File: src/rtl/gate_test_sequencer_if.sv
// Signal bundle between the gate test sequencer and the logic around it:
// the start request, the gate stimulus/response and the run results.
interface gate_test_sequencer_if;
  logic       start;
  logic       dut_in_1;
  logic       dut_in_2;
  logic       dut_out;
  logic       busy;
  logic       done;
  logic       pass;
  logic [2:0] err_count;
  logic [3:0] fail_mask;
  logic [1:0] vec_idx;

  // master: drives start and returns the gate output
  modport master (
    output start, dut_out,
    input  dut_in_1, dut_in_2, busy, done, pass, err_count, fail_mask, vec_idx
  );

  // slave: the sequencer itself
  modport slave (
    input  start, dut_out,
    output dut_in_1, dut_in_2, busy, done, pass, err_count, fail_mask, vec_idx
  );
endinterface

File: src/rtl/gate_test_sequencer.sv
// Applies vectors 00,01,10,11 to a 2-input gate, waits SETTLE_CYCLES per vector,
// samples the gate output and scores it against the EXPECTED truth table.
module gate_test_sequencer #(
  parameter int         SETTLE_CYCLES = 2,
  parameter logic [3:0] EXPECTED      = 4'b1000
) (
  input  logic                 clk,
  input  logic                 rst,
  gate_test_sequencer_if.slave bus
);

  localparam logic [2:0] S_IDLE   = 3'd0;
  localparam logic [2:0] S_APPLY  = 3'd1;
  localparam logic [2:0] S_SETTLE = 3'd2;
  localparam logic [2:0] S_SAMPLE = 3'd3;
  localparam logic [2:0] S_DONE   = 3'd4;

  localparam logic [3:0] SETTLE_LOAD = 4'(SETTLE_CYCLES);

  logic [2:0] r_state;
  logic [3:0] r_cnt;
  logic [1:0] r_vec;
  logic       r_in_1;
  logic       r_in_2;
  logic       r_pass;
  logic [2:0] r_err;
  logic [3:0] r_mask;

  logic       w_mismatch;
  logic [3:0] w_mask_upd;
  logic [1:0] w_vec_inc;

  assign w_mismatch = (bus.dut_out != EXPECTED[r_vec]);
  assign w_mask_upd = r_mask | ({3'b000, w_mismatch} << r_vec);
  assign w_vec_inc  = r_vec + 2'd1;

  always_ff @(posedge clk) begin
    if (rst) begin
      r_state <= S_IDLE;
      r_cnt   <= 4'd0;
      r_vec   <= 2'd0;
      r_in_1  <= 1'b0;
      r_in_2  <= 1'b0;
      r_pass  <= 1'b0;
      r_err   <= 3'd0;
      r_mask  <= 4'd0;
    end else begin
      case (r_state)
        S_IDLE: begin
          r_in_1 <= 1'b0;
          r_in_2 <= 1'b0;
          if (bus.start) begin
            r_state <= S_APPLY;
            r_vec   <= 2'd0;
            r_err   <= 3'd0;
            r_mask  <= 4'd0;
            r_pass  <= 1'b0;
          end
        end
        S_APPLY: begin
          r_cnt   <= SETTLE_LOAD;
          r_state <= (SETTLE_CYCLES > 0) ? S_SETTLE : S_SAMPLE;
        end
        S_SETTLE: begin
          r_cnt <= r_cnt - 4'd1;
          if (r_cnt <= 4'd1) begin
            r_state <= S_SAMPLE;
          end
        end
        S_SAMPLE: begin
          if (w_mismatch && (r_err != 3'd4)) begin
            r_err <= r_err + 3'd1;
          end
          r_mask <= w_mask_upd;
          if (r_vec == 2'd3) begin
            r_state <= S_DONE;
            r_pass  <= (w_mask_upd == 4'd0);
          end else begin
            // the next vector reaches the gate on the same edge that enters APPLY
            r_vec   <= w_vec_inc;
            r_in_1  <= w_vec_inc[1];
            r_in_2  <= w_vec_inc[0];
            r_state <= S_APPLY;
          end
        end
        S_DONE: begin
          r_in_1  <= 1'b0;
          r_in_2  <= 1'b0;
          r_state <= S_IDLE;
        end
        default: r_state <= S_IDLE;
      endcase
    end
  end

  assign bus.dut_in_1  = r_in_1;
  assign bus.dut_in_2  = r_in_2;
  assign bus.busy      = (r_state == S_APPLY) || (r_state == S_SETTLE) || (r_state == S_SAMPLE);
  assign bus.done      = (r_state == S_DONE);
  assign bus.pass      = r_pass;
  assign bus.err_count = r_err;
  assign bus.fail_mask = r_mask;
  assign bus.vec_idx   = r_vec;

endmodule

File: src/flat_wrapper.sv
// flat-port wrapper written by rule: the top's interface ports become plain ports
module gate_test_sequencer_flat 
#(
  parameter int         SETTLE_CYCLES = 2,
  parameter logic [3:0] EXPECTED      = 4'b1000
)
  (clk, rst, bus_start, bus_dut_out, bus_dut_in_1, bus_dut_in_2, bus_busy, bus_done, bus_pass, bus_err_count, bus_fail_mask, bus_vec_idx);
  gate_test_sequencer_if bus_i ();
  input  logic clk;
  input  logic rst;
  input wire logic [$bits(bus_i.start)-1:0] bus_start;
  input wire logic [$bits(bus_i.dut_out)-1:0] bus_dut_out;
  output wire logic [$bits(bus_i.dut_in_1)-1:0] bus_dut_in_1;
  output wire logic [$bits(bus_i.dut_in_2)-1:0] bus_dut_in_2;
  output wire logic [$bits(bus_i.busy)-1:0] bus_busy;
  output wire logic [$bits(bus_i.done)-1:0] bus_done;
  output wire logic [$bits(bus_i.pass)-1:0] bus_pass;
  output wire logic [$bits(bus_i.err_count)-1:0] bus_err_count;
  output wire logic [$bits(bus_i.fail_mask)-1:0] bus_fail_mask;
  output wire logic [$bits(bus_i.vec_idx)-1:0] bus_vec_idx;
  assign bus_i.start = bus_start;
  assign bus_i.dut_out = bus_dut_out;
  assign bus_dut_in_1 = bus_i.dut_in_1;
  assign bus_dut_in_2 = bus_i.dut_in_2;
  assign bus_busy = bus_i.busy;
  assign bus_done = bus_i.done;
  assign bus_pass = bus_i.pass;
  assign bus_err_count = bus_i.err_count;
  assign bus_fail_mask = bus_i.fail_mask;
  assign bus_vec_idx = bus_i.vec_idx;
  gate_test_sequencer #(.SETTLE_CYCLES(SETTLE_CYCLES), .EXPECTED(EXPECTED)) u_core (.clk(clk), .rst(rst), .bus(bus_i));
endmodule
File: config.mk
export PLATFORM = asap7
export DESIGN_NAME = gate_test_sequencer_flat
export DESIGN_NICKNAME = d
export VERILOG_FILES = /design/src/rtl/gate_test_sequencer_if.sv /design/src/rtl/gate_test_sequencer.sv /design/src/flat_wrapper.sv
export SDC_FILE = /design/constraint.sdc
export NUM_CORES = 1
export LEC_CHECK = 0
export BUFFER_PORTS_ARGS = -buffer_cell BUFx3_ASAP7_75t_R
export CAP_MARGIN = 20
export CORE_MARGIN = 1.2
export CORE_UTILIZATION = 40
export CORNER = BC
export DETAILED_ROUTE_END_ITERATION = 8
export PLACE_DENSITY = 0.68
export SKIP_LAST_GASP = 1
export SLEW_MARGIN = 20
export SYNTH_ARGS = -nofsm -noshare
export SYNTH_HDL_FRONTEND = slang
export SYNTH_SLANG_ARGS = --single-unit
File: constraint.sdc
# times in ps, capacitances in fF
create_clock -name clk -period 240 [get_ports clk]
set_clock_uncertainty 20 [all_clocks]
set_input_delay 12 -clock clk [delete_from_list [all_inputs] [get_ports clk]]
set_output_delay 12 -clock clk [all_outputs]
set_load 1 [all_outputs]
==> metrics, run 1 <==
Area Growth Syn to Fin 19.1%; Initial Util 0.427; status complete, no violations; Tcrit/Tclk final 0.856; Synth Register Bits 19; Mapped Cells 131; vias in the first global route 1,134; CP max FO 15; largest net degree at the start of global routing 16; share of post-route cells with drive strength above 1 0.336; mapped cell area 15.6 µm²; clock buffer depth 2; Setup-failing EPs final 0; Root Buffer Master BUFx2; Tightest Hold Check Type input port to flip-flop; most common cell in the netlist INVx1; CP endpoint kind output port; RR Startpoint u_core.r_state[1]; MaxCap Viol Count 0; simple-gate share of the synthesized area 0.292; Yosys top cell by area DFFHQNx1; M2 wire length 111 µm; peak supply drop 4.42 mV; YS warnings 1; Max Transition Viols Final 0; vias post-DR 1,184; dpl hpwl 207 µm; utilization of the core after routing 0.509; Antenna Cells 0; core area 36.6 µm²; Num CTS Buffers 3; GPL Wtd Cong 0.471; final setup TNS 0 ps; gr ovfl total 0; Worst Tran Pin Value 78.7 ps; post-synth top area share 0.354; Post-Route WL 276 µm; Chip Width 8.65 µm; P_leak 11.6 nW; Sinks on Clock Net 19; min cycle time layout 205 ps; Power per Cell Area 18,700 mW/mm²; CP arrival 173 ps; Async SR Flop Fraction 0; Adder-Cell Fraction of Synth Area 0; clock slew at reported path FFs 24 ps; TritonCTS clock tree built; Residual DRC 0; M3 routed WL 129 µm; syn nets 135; Final Hold Viols 0; post_cts resized 0; post-synthesis xor/xnor area fraction 0.0205; global-route wire length before repair 494 µm; setup bufs post-CTS 0; ys flop type DFFHQNx1; remaining antenna violation count 0; Critical path origin u_core.r_state[1]; combinational family with the most area after synthesis simple AND/OR/NAND/NOR gates; Seq/Total Area, Yosys 0.354; fmax 4870 MHz; Setup CP Type flip-flop to output port; min-delay src bus_start; DIE AREA 74.8 µm²; WP data required 208 ps; post-synth cell types 28; via/cell ratio 6.04; CTS H-tree depth 1; hold bufs inserted after CTS 6; synthesized area per cell 0.119 µm²; top post-synthesis cells by count INVx1, DFFHQNx1, OR3x1, AND3x1; M4 WL post-DR 23 µm; latest clock arrival within the worst-skew pair 34 ps; GRT Util Overall 0.0491; Iteration-0 DRC Markers 30; io pins 18; DRT Pass-1 Iters 2; crit path launch type flip-flop; Synth area leaders DFFHQNx1, OR3x1, INVx1; # nets final 157; RSZ-0062 raised after global routing no; Avg WL per Cell 1.41 µm; Die H 8.65 µm; row count 22; Max-slew headroom 0.754; IO Port Bufs 17; post-synthesis compound-gate area fraction 0.233
## layer usage
layer	up-vias	GRT usage	share of wire
M1	489	-	-
M2	619	0.111	0.40
M3	60	0.0939	0.47
M4	16	0.0146	0.083
M5	0	0.0191	0.043
M6	0	0	0
M7	-	0	0
## critical path, stage by stage (launching register included)
cell and delay (ps):
DFFHQNx1 73, INVx1 28, OA21x2 25, BUFx3 13
## path summary, 6_finish.rpt
| check | end | slack [ps] | depth (start not counted) |
|---|---|---|---|
| worst min-delay path | u_core.bus.vec_idx[1] | 2 | 3 |
| worst max register to register | u_core.bus.pass | 42 | 4 |
| worst min register to register | u_core.bus.fail_mask[0] | 19 | 1 |
| worst max-delay path | bus_busy | 35 | 3 |
## area by class of cell
type	count	area (µm²)
fill	211	17.9
multi-input combinational	83	8.53
sequential	19	5.54
timing repair buffer	24	2.01
tap	44	1.28
inverter	22	0.962
clock buffer	4	0.292
## cells in the final DEF (no fill, tap or decap), types with 2 or more instances in the layout
cell | netlist | final
AND2x2 | 5 | 5
AND3x1 | 8 | 8
AND4x1 | 3 | 3
AO21x1 | 7 | 7
AOI211x1 | 4 | 4
AOI21x1 | 6 | 6
BUFx2 | 5 | 10
BUFx3 | 1 | 18
DFFHQNx1 | 19 | 19
INVx1 | 22 | 22
NAND2x1 | 3 | 3
NOR2x1 | 5 | 5
OA211x2 | 4 | 4
OA21x2 | 7 | 7
OAI21x1 | 2 | 2
OR2x2 | 2 | 2
OR3x1 | 17 | 17
## power breakdown
part           internal (W)  switching (W)
sequential         0.000141      0.0000249
clock             0.0000223      0.0000372
combinational     0.0000672      0.0000553
## state kept, by name (all words and copies together) (netlist names)
register	flops
u_core.bus.fail_mask	4
u_core.bus.dut_in_1	1
u_core.bus.vec_idx	2
u_core.bus.err_count	3
u_core.bus.dut_in_2	1
u_core.r_cnt	4
u_core.r_state	3
u_core.bus.pass	1
## metrics by stage
stage                     area (µm²)  cells  power [W]  hold slack, ps  setup slack, ps
after CTS                       18.6    196   0.000350           0.820             35.5
after global routing            18.6    196   0.000362           0.946             27.8
after global placement          17.9    186   0.000290            14.2             44.2
final                           18.6    196   0.000348            2.07             34.7
after detailed placement        17.9    186   0.000291            14.0             41.1
after floorplan                 15.6    131   0.000276           -1.17             62.9
## cell families (layout without fill, tap and decap cells)
kind of cell | Yosys count | after routing
xor+xnor | 2 | 2
buf+inv | 29 | 50
flops | 19 | 19
simple gates | 49 | 49
compound gates | 32 | 32
No activity file was read; power rests on OpenSTA's default activity.
==> run 2: changes to the inputs <==
--- a/config.mk
+++ b/config.mk
@@ -5,6 +5,7 @@
 export SDC_FILE = /design/constraint.sdc
 export NUM_CORES = 1
 export LEC_CHECK = 0
+export ABC_AREA = 1
 export BUFFER_PORTS_ARGS = -buffer_cell BUFx3_ASAP7_75t_R
 export CAP_MARGIN = 20
 export CORE_MARGIN = 1.2
==> metrics, run 2 <==
remaining antenna violation count 0; Tcrit/Tclk final 0.816; CP max stage cell DFFHQNx1; Final WS setup 44.1 ps; Clk network pwr share 0.262; Critical path origin u_core.r_state[1]; most frequent cells in the layout INVx1, DFFHQNx1, NAND2x1, BUFx3, AOI21x1; Root Buffer Master BUFx2; CTS H-tree depth 1; RSZ-0062 raised after global routing no; Async SR Flop Fraction 0; Area Growth Syn to Fin 20.6%; status complete, no violations; Initial Util 0.426; Antenna Cells 0; CP max FO 5; latest clock arrival within the worst-skew pair 34 ps; RR Startpoint u_core.r_state[1]; post-synth top area share 0.326; clock buffer depth 2; peak supply drop 4.09 mV; P_leak 12.7 nW; Mapped Cells 137; Seq pwr share 0.449; clock slew at reported path FFs 25 ps; top post-synthesis cells by count INVx1, DFFHQNx1, NAND2x1, AOI21x1, NOR2x1; Psw 0.000104 W; Sw Share 0.325; GPL Wtd Cong 0.474; Worst Path Buf+Inv 2; Chip Width 8.92 µm; leading cell type in the layout, fill and taps excluded INVx1; ys flop type DFFHQNx1; Avg WL per Cell 1.31 µm; Crit path depth 7; GRT Util Overall 0.0464; Tightest Hold Check Type input port to flip-flop; WP data required 248 ps; final setup TNS 0 ps; TritonCTS clock tree built; # fillers 214; YS warnings 1; crit path launch type flip-flop; CP delay by family, top flip-flops; vias in the first global route 1,129; fmax 5100 MHz; gr ovfl total 0; R2R setup slack 44 ps; via/cell ratio 5.32; most common cell in the netlist INVx1; Worst Setup EP u_core.r_cnt[3]; IO Port Bufs 17; Die H 8.92 µm; Setup CP Type flip-flop to flip-flop; core area 39.9 µm²; FF/Latch Area 5.54 µm²; # nets final 168; footprint of the multi-input gates 9.86 µm²; Max-slew headroom 0.798; Yosys top cell by area DFFHQNx1; Worst Tran Pin Value 64.5 ps; mapped cell area 17.0 µm²; Num CTS Buffers 3; most used cell, CP NAND2x1; Non-Filler Cell Area, Final 20.5 µm²; global-route wire length before repair 477 µm; DRT Pass-1 Iters 2; min cycle time layout 196 ps; Worst path max stage delay 64 ps; io pins 18; CP endpoint kind flip-flop; synthesized area per cell 0.124 µm²; reg-to-reg endpoint u_core.r_cnt[3]; Internal 0.000217 W; row count 23; Post-Route WL 274 µm; DP Area 19.4 µm²; syn nets 141; CP arrival 204 ps; post_cts resized 0; Seq/Total Area, Yosys 0.326; combinational share of power 0.289; DIE AREA 79.5 µm²; Synth Register Bits 19; Iteration-0 DRC Markers 17; Final Hold Viols 0; post-synth cell types 23; crit-path cells NAND2x2, NAND2x1, NOR2x1, INVx1, NAND2x1, AOI21x1, BUFx2; share of post-route cells with drive strength above 1 0.344; reg2reg path depth 7; vias post-DR 1,112; Residual DRC 0; Setup WS pre-CTS 44.2 ps; Sinks on Clock Net 19; Max Transition Viols Final 0; largest net degree at the start of global routing 12; dpl hpwl 222 µm; MaxCap Viol Count 0; Synth area leaders DFFHQNx1, NAND2x1, AOI21x1; Power per Cell Area 15,700 mW/mm²; Setup-failing EPs final 0
## run 2: through the flow
stage	total power (W)	cells	hold slack [ps]	utilization
6_report	0.000322	209	0.262	0.514
5_1_grt	0.000330	209	0.570	0.514
4_1_cts	0.000323	209	0.0160	0.514
3_5_place_dp	0.000239	196	7.74	0.486
3_3_place_gp	0.000238	196	7.54	0.486
2_1_floorplan	0.000228	137	0.285	-
## run 2: layout make-up
cell class,count,area share
tap,46,0.0654
clock buffer,4,0.0220
inverter,26,0.0569
sequential,19,0.270
multi-input combinational,88,0.481
timing repair buffer,26,0.105
## run 2: how the worst min path moves through the flow
stage / from / to / slack, ps / depth (start not counted)
detailed placement: rst / u_core.r_cnt[3] / 8 / 2
CTS: bus_dut_out / u_core.bus.fail_mask[2] / 0.02 / 4
floorplan: bus_start / u_core.bus.pass / 0.3 / 3
global route: bus_dut_out / u_core.bus.fail_mask[2] / 0.6 / 4
global placement: rst / u_core.bus.vec_idx[1] / 8 / 2
finish: bus_dut_out / u_core.bus.fail_mask[2] / 0.3 / 4
## run 2: logic make-up (layout without fill, tap and decap cells)
family          after synthesis  after routing  synth area share
compound gates               30             30             0.202
xor+xnor                      3              3            0.0283
buf+inv                      30             56            0.0943
flops                        19             19             0.326
simple gates                 55             55             0.350
## run 2: metal layers
layer / GRT usage / wire (µm) / vias up
M1: - / - / 479
M7: 0 / 0 / -
M5: 0.0174 / 9 / 0
M2: 0.102 / 113 / 581
M3: 0.0905 / 136 / 40
M4: 0.0156 / 15 / 12
M6: 0 / 0 / 0
## run 2: what timing repair did
item,in CTS,in global routing
setup buffers,0,0
setup endpoints to repair,0,0
hold endpoints to repair,16,0
hold buffers,9,0
## run 2: worst reg2reg max path, stage delays in order, from the launching register on
cell and delay (ps):
DFFHQNx1 64, NAND2x2 21, NAND2x1 16, NOR2x1 18, INVx1 17, NAND2x1 10
AOI21x1 8, BUFx2 14
## run 2: power groups by stage
stage / Clock [W] / Sequential [W] / Combinational (W)
2_1_floorplan: 0 / 0.000145 / 0.0000830
3_3_place_gp: 0 / 0.000149 / 0.0000887
3_5_place_dp: 0 / 0.000149 / 0.0000894
4_1_cts: 0.0000850 / 0.000144 / 0.0000934
5_1_grt: 0.0000871 / 0.000145 / 0.0000983
6_report: 0.0000843 / 0.000144 / 0.0000930
==> run 3: changes to the inputs <==
--- a/config.mk
+++ b/config.mk
@@ -5,7 +5,7 @@
 export SDC_FILE = /design/constraint.sdc
 export NUM_CORES = 1
 export LEC_CHECK = 0
-export ABC_AREA = 1
+export ABC_AREA = 0
 export BUFFER_PORTS_ARGS = -buffer_cell BUFx3_ASAP7_75t_R
 export CAP_MARGIN = 20
 export CORE_MARGIN = 1.2
==> constraint.sdc (replaced) <==
# times in ps, capacitances in fF
create_clock -name clk -period 186 [get_ports clk]
set_clock_uncertainty 20 [all_clocks]
set_input_delay 9.3 -clock clk [delete_from_list [all_inputs] [get_ports clk]]
set_output_delay 9.3 -clock clk [all_outputs]
set_load 1 [all_outputs]
==> metrics, run 3 (synthesized netlist as in run 1, its figures left out) <==
status complete, no violations; # fillers 191; Post-Route WL 293 µm; Final Hold Viols 0; Tcrit/Tclk final 0.976; FF/Latch Area 5.55 µm²; TritonCTS clock tree built; largest net degree at the start of global routing 11; IO Port Bufs 17; vias in the first global route 1,147; Worst Tran Pin Value 48.2 ps; Max Transition Viols Final 0; Num CTS Buffers 3; Root Buffer Master BUFx2; Initial Util 0.427; utilization of the core after routing 0.531; leading cell type in the layout, fill and taps excluded BUFx3; Power per Cell Area 23,900 mW/mm²; Iteration-0 DRC Markers 22; Avg WL per Cell 1.43 µm; Finished Layout Cells 205; Most Crowded Layer GR M2; via/cell ratio 5.94; # nets final 166; setup bufs post-CTS 0; Tightest Hold Check Type input port to flip-flop; RSZ-0062 raised after global routing no; crit-path cells BUFx3, NAND2x1, OR3x1, OR3x1, AOI211x1; most frequent cells in the layout BUFx3, INVx1, DFFHQNx1, OR3x1, BUFx2; CP endpoint kind flip-flop; CP arrival 183 ps; gr ovfl total 0; remaining antenna violation count 0; crit path launch type flip-flop; Setup-failing EPs final 0; GPL Wtd Cong 0.480; latest clock arrival within the worst-skew pair 34 ps; min cycle time layout 182 ps; Setup WS pre-CTS 8.71 ps; peak supply drop 5.45 mV; CP max FO 5; Residual DRC 0; footprint of the multi-input gates 8.54 µm²; reg2reg path depth 5; final setup TNS 0 ps; R2R setup slack 4 ps; Die H 8.65 µm; most used cell, CP OR3x1; RR Startpoint u_core.r_state[2]; dpl hpwl 226 µm; Setup CP Type flip-flop to flip-flop; clock slew at reported path FFs 24 ps; Antenna Cells 0; share of post-route cells with drive strength above 1 0.385; placed cells 195; global-route wire length before repair 475 µm; CTS H-tree depth 1; Area Growth Syn to Fin 24.3%; Hold Path Sink u_core.r_state[2]; Worst path max stage delay 48 ps; Final WS setup 4.49 ps; M3 global-route usage 0.100; P_leak 12.7 nW; row count 22; hold depth 5; core area 36.6 µm²; Chip Width 8.65 µm; CP max stage cell DFFHQNx1; vias post-DR 1,217; WP data required 187 ps; io pins 18; clock buffer depth 2; fmax 5510 MHz; MaxCap Viol Count 0; DRT Pass-1 Iters 4; reg-to-reg endpoint u_core.r_cnt[3]; grt M2 use 0.106; GRT Util Overall 0.0484; Sinks on Clock Net 19; Max-slew headroom 0.849; grt M4 use 0.0108; DIE AREA 74.8 µm²; min-delay src bus_start
run 3: cell count changes in the layout (fill, tap and decap cells not counted), moves of 5 or more:
cell,delta
NAND2x2,-5
NOR2x1,-6
AOI21x1,-7
NAND2x1,-15
OR3x1,+16
BUFx3,+10
run 3: what timing repair did:
| action | CTS | global route |
|---|---|---|
| gates resized for setup | 0 | 2 |
| endpoints found under the setup margin | 0 | 2 |
| hold endpoints to repair | 17 | 0 |
| hold buffers | 6 | 0 |
run 3: worst max-delay path by stage:
stage                            startpoint                      end  slack, ps  depth (start not counted)
after global placement    u_core.r_state[1]          u_core.bus.pass         11                          4
final                     u_core.r_state[2]          u_core.r_cnt[3]          4                          5
after global routing      u_core.r_state[2]          u_core.r_cnt[3]        0.6                          5
after detailed placement  u_core.r_state[1]          u_core.bus.pass          9                          4
after floorplan           u_core.r_state[2]          u_core.bus.pass          9                          5
after CTS                 u_core.r_state[0]  u_core.bus.fail_mask[3]          4                          4
run 3: layout make-up:
type / count / area share
Tap cell: 44 / 0.0660
Inverter: 22 / 0.0495
Sequential cell: 19 / 0.286
Clock buffer: 4 / 0.0150
Multi-Input combinational cell: 83 / 0.440
Timing Repair Buffer: 33 / 0.144
run 3: report_power, final:
part           switching [W]  internal [W]  total (W)
clock network      0.0000474     0.0000288  0.0000762
logic              0.0000836     0.0000990   0.000183
registers          0.0000233      0.000183   0.000206
run 3: routing by layer:
metal / wire [µm] / vias to the layer above
M1: - / 507
M2: 115 / 636
M3: 147 / 61
M4: 21 / 13
M5: 8 / 0
M6: 0 / 0
M7: 0 / -
run 3: worst max-delay path, delay by kind of cell, from the launching register on:
family	cells	cell delay, ps
compound gates	1	11
buf+inv	1	20
flops	1	48
simple gates	3	69
run 3: metrics by stage:
stage | area, µm² | hold WS [ps] | total power (W)
after floorplan | 15.6 | -3.87 | 0.000356
after global placement | 18.7 | 11.4 | 0.000390
after detailed placement | 18.7 | 11.4 | 0.000392
after CTS | 19.4 | 0.634 | 0.000468
after global routing | 19.4 | 2.06 | 0.000482
final | 19.4 | 1.66 | 0.000465
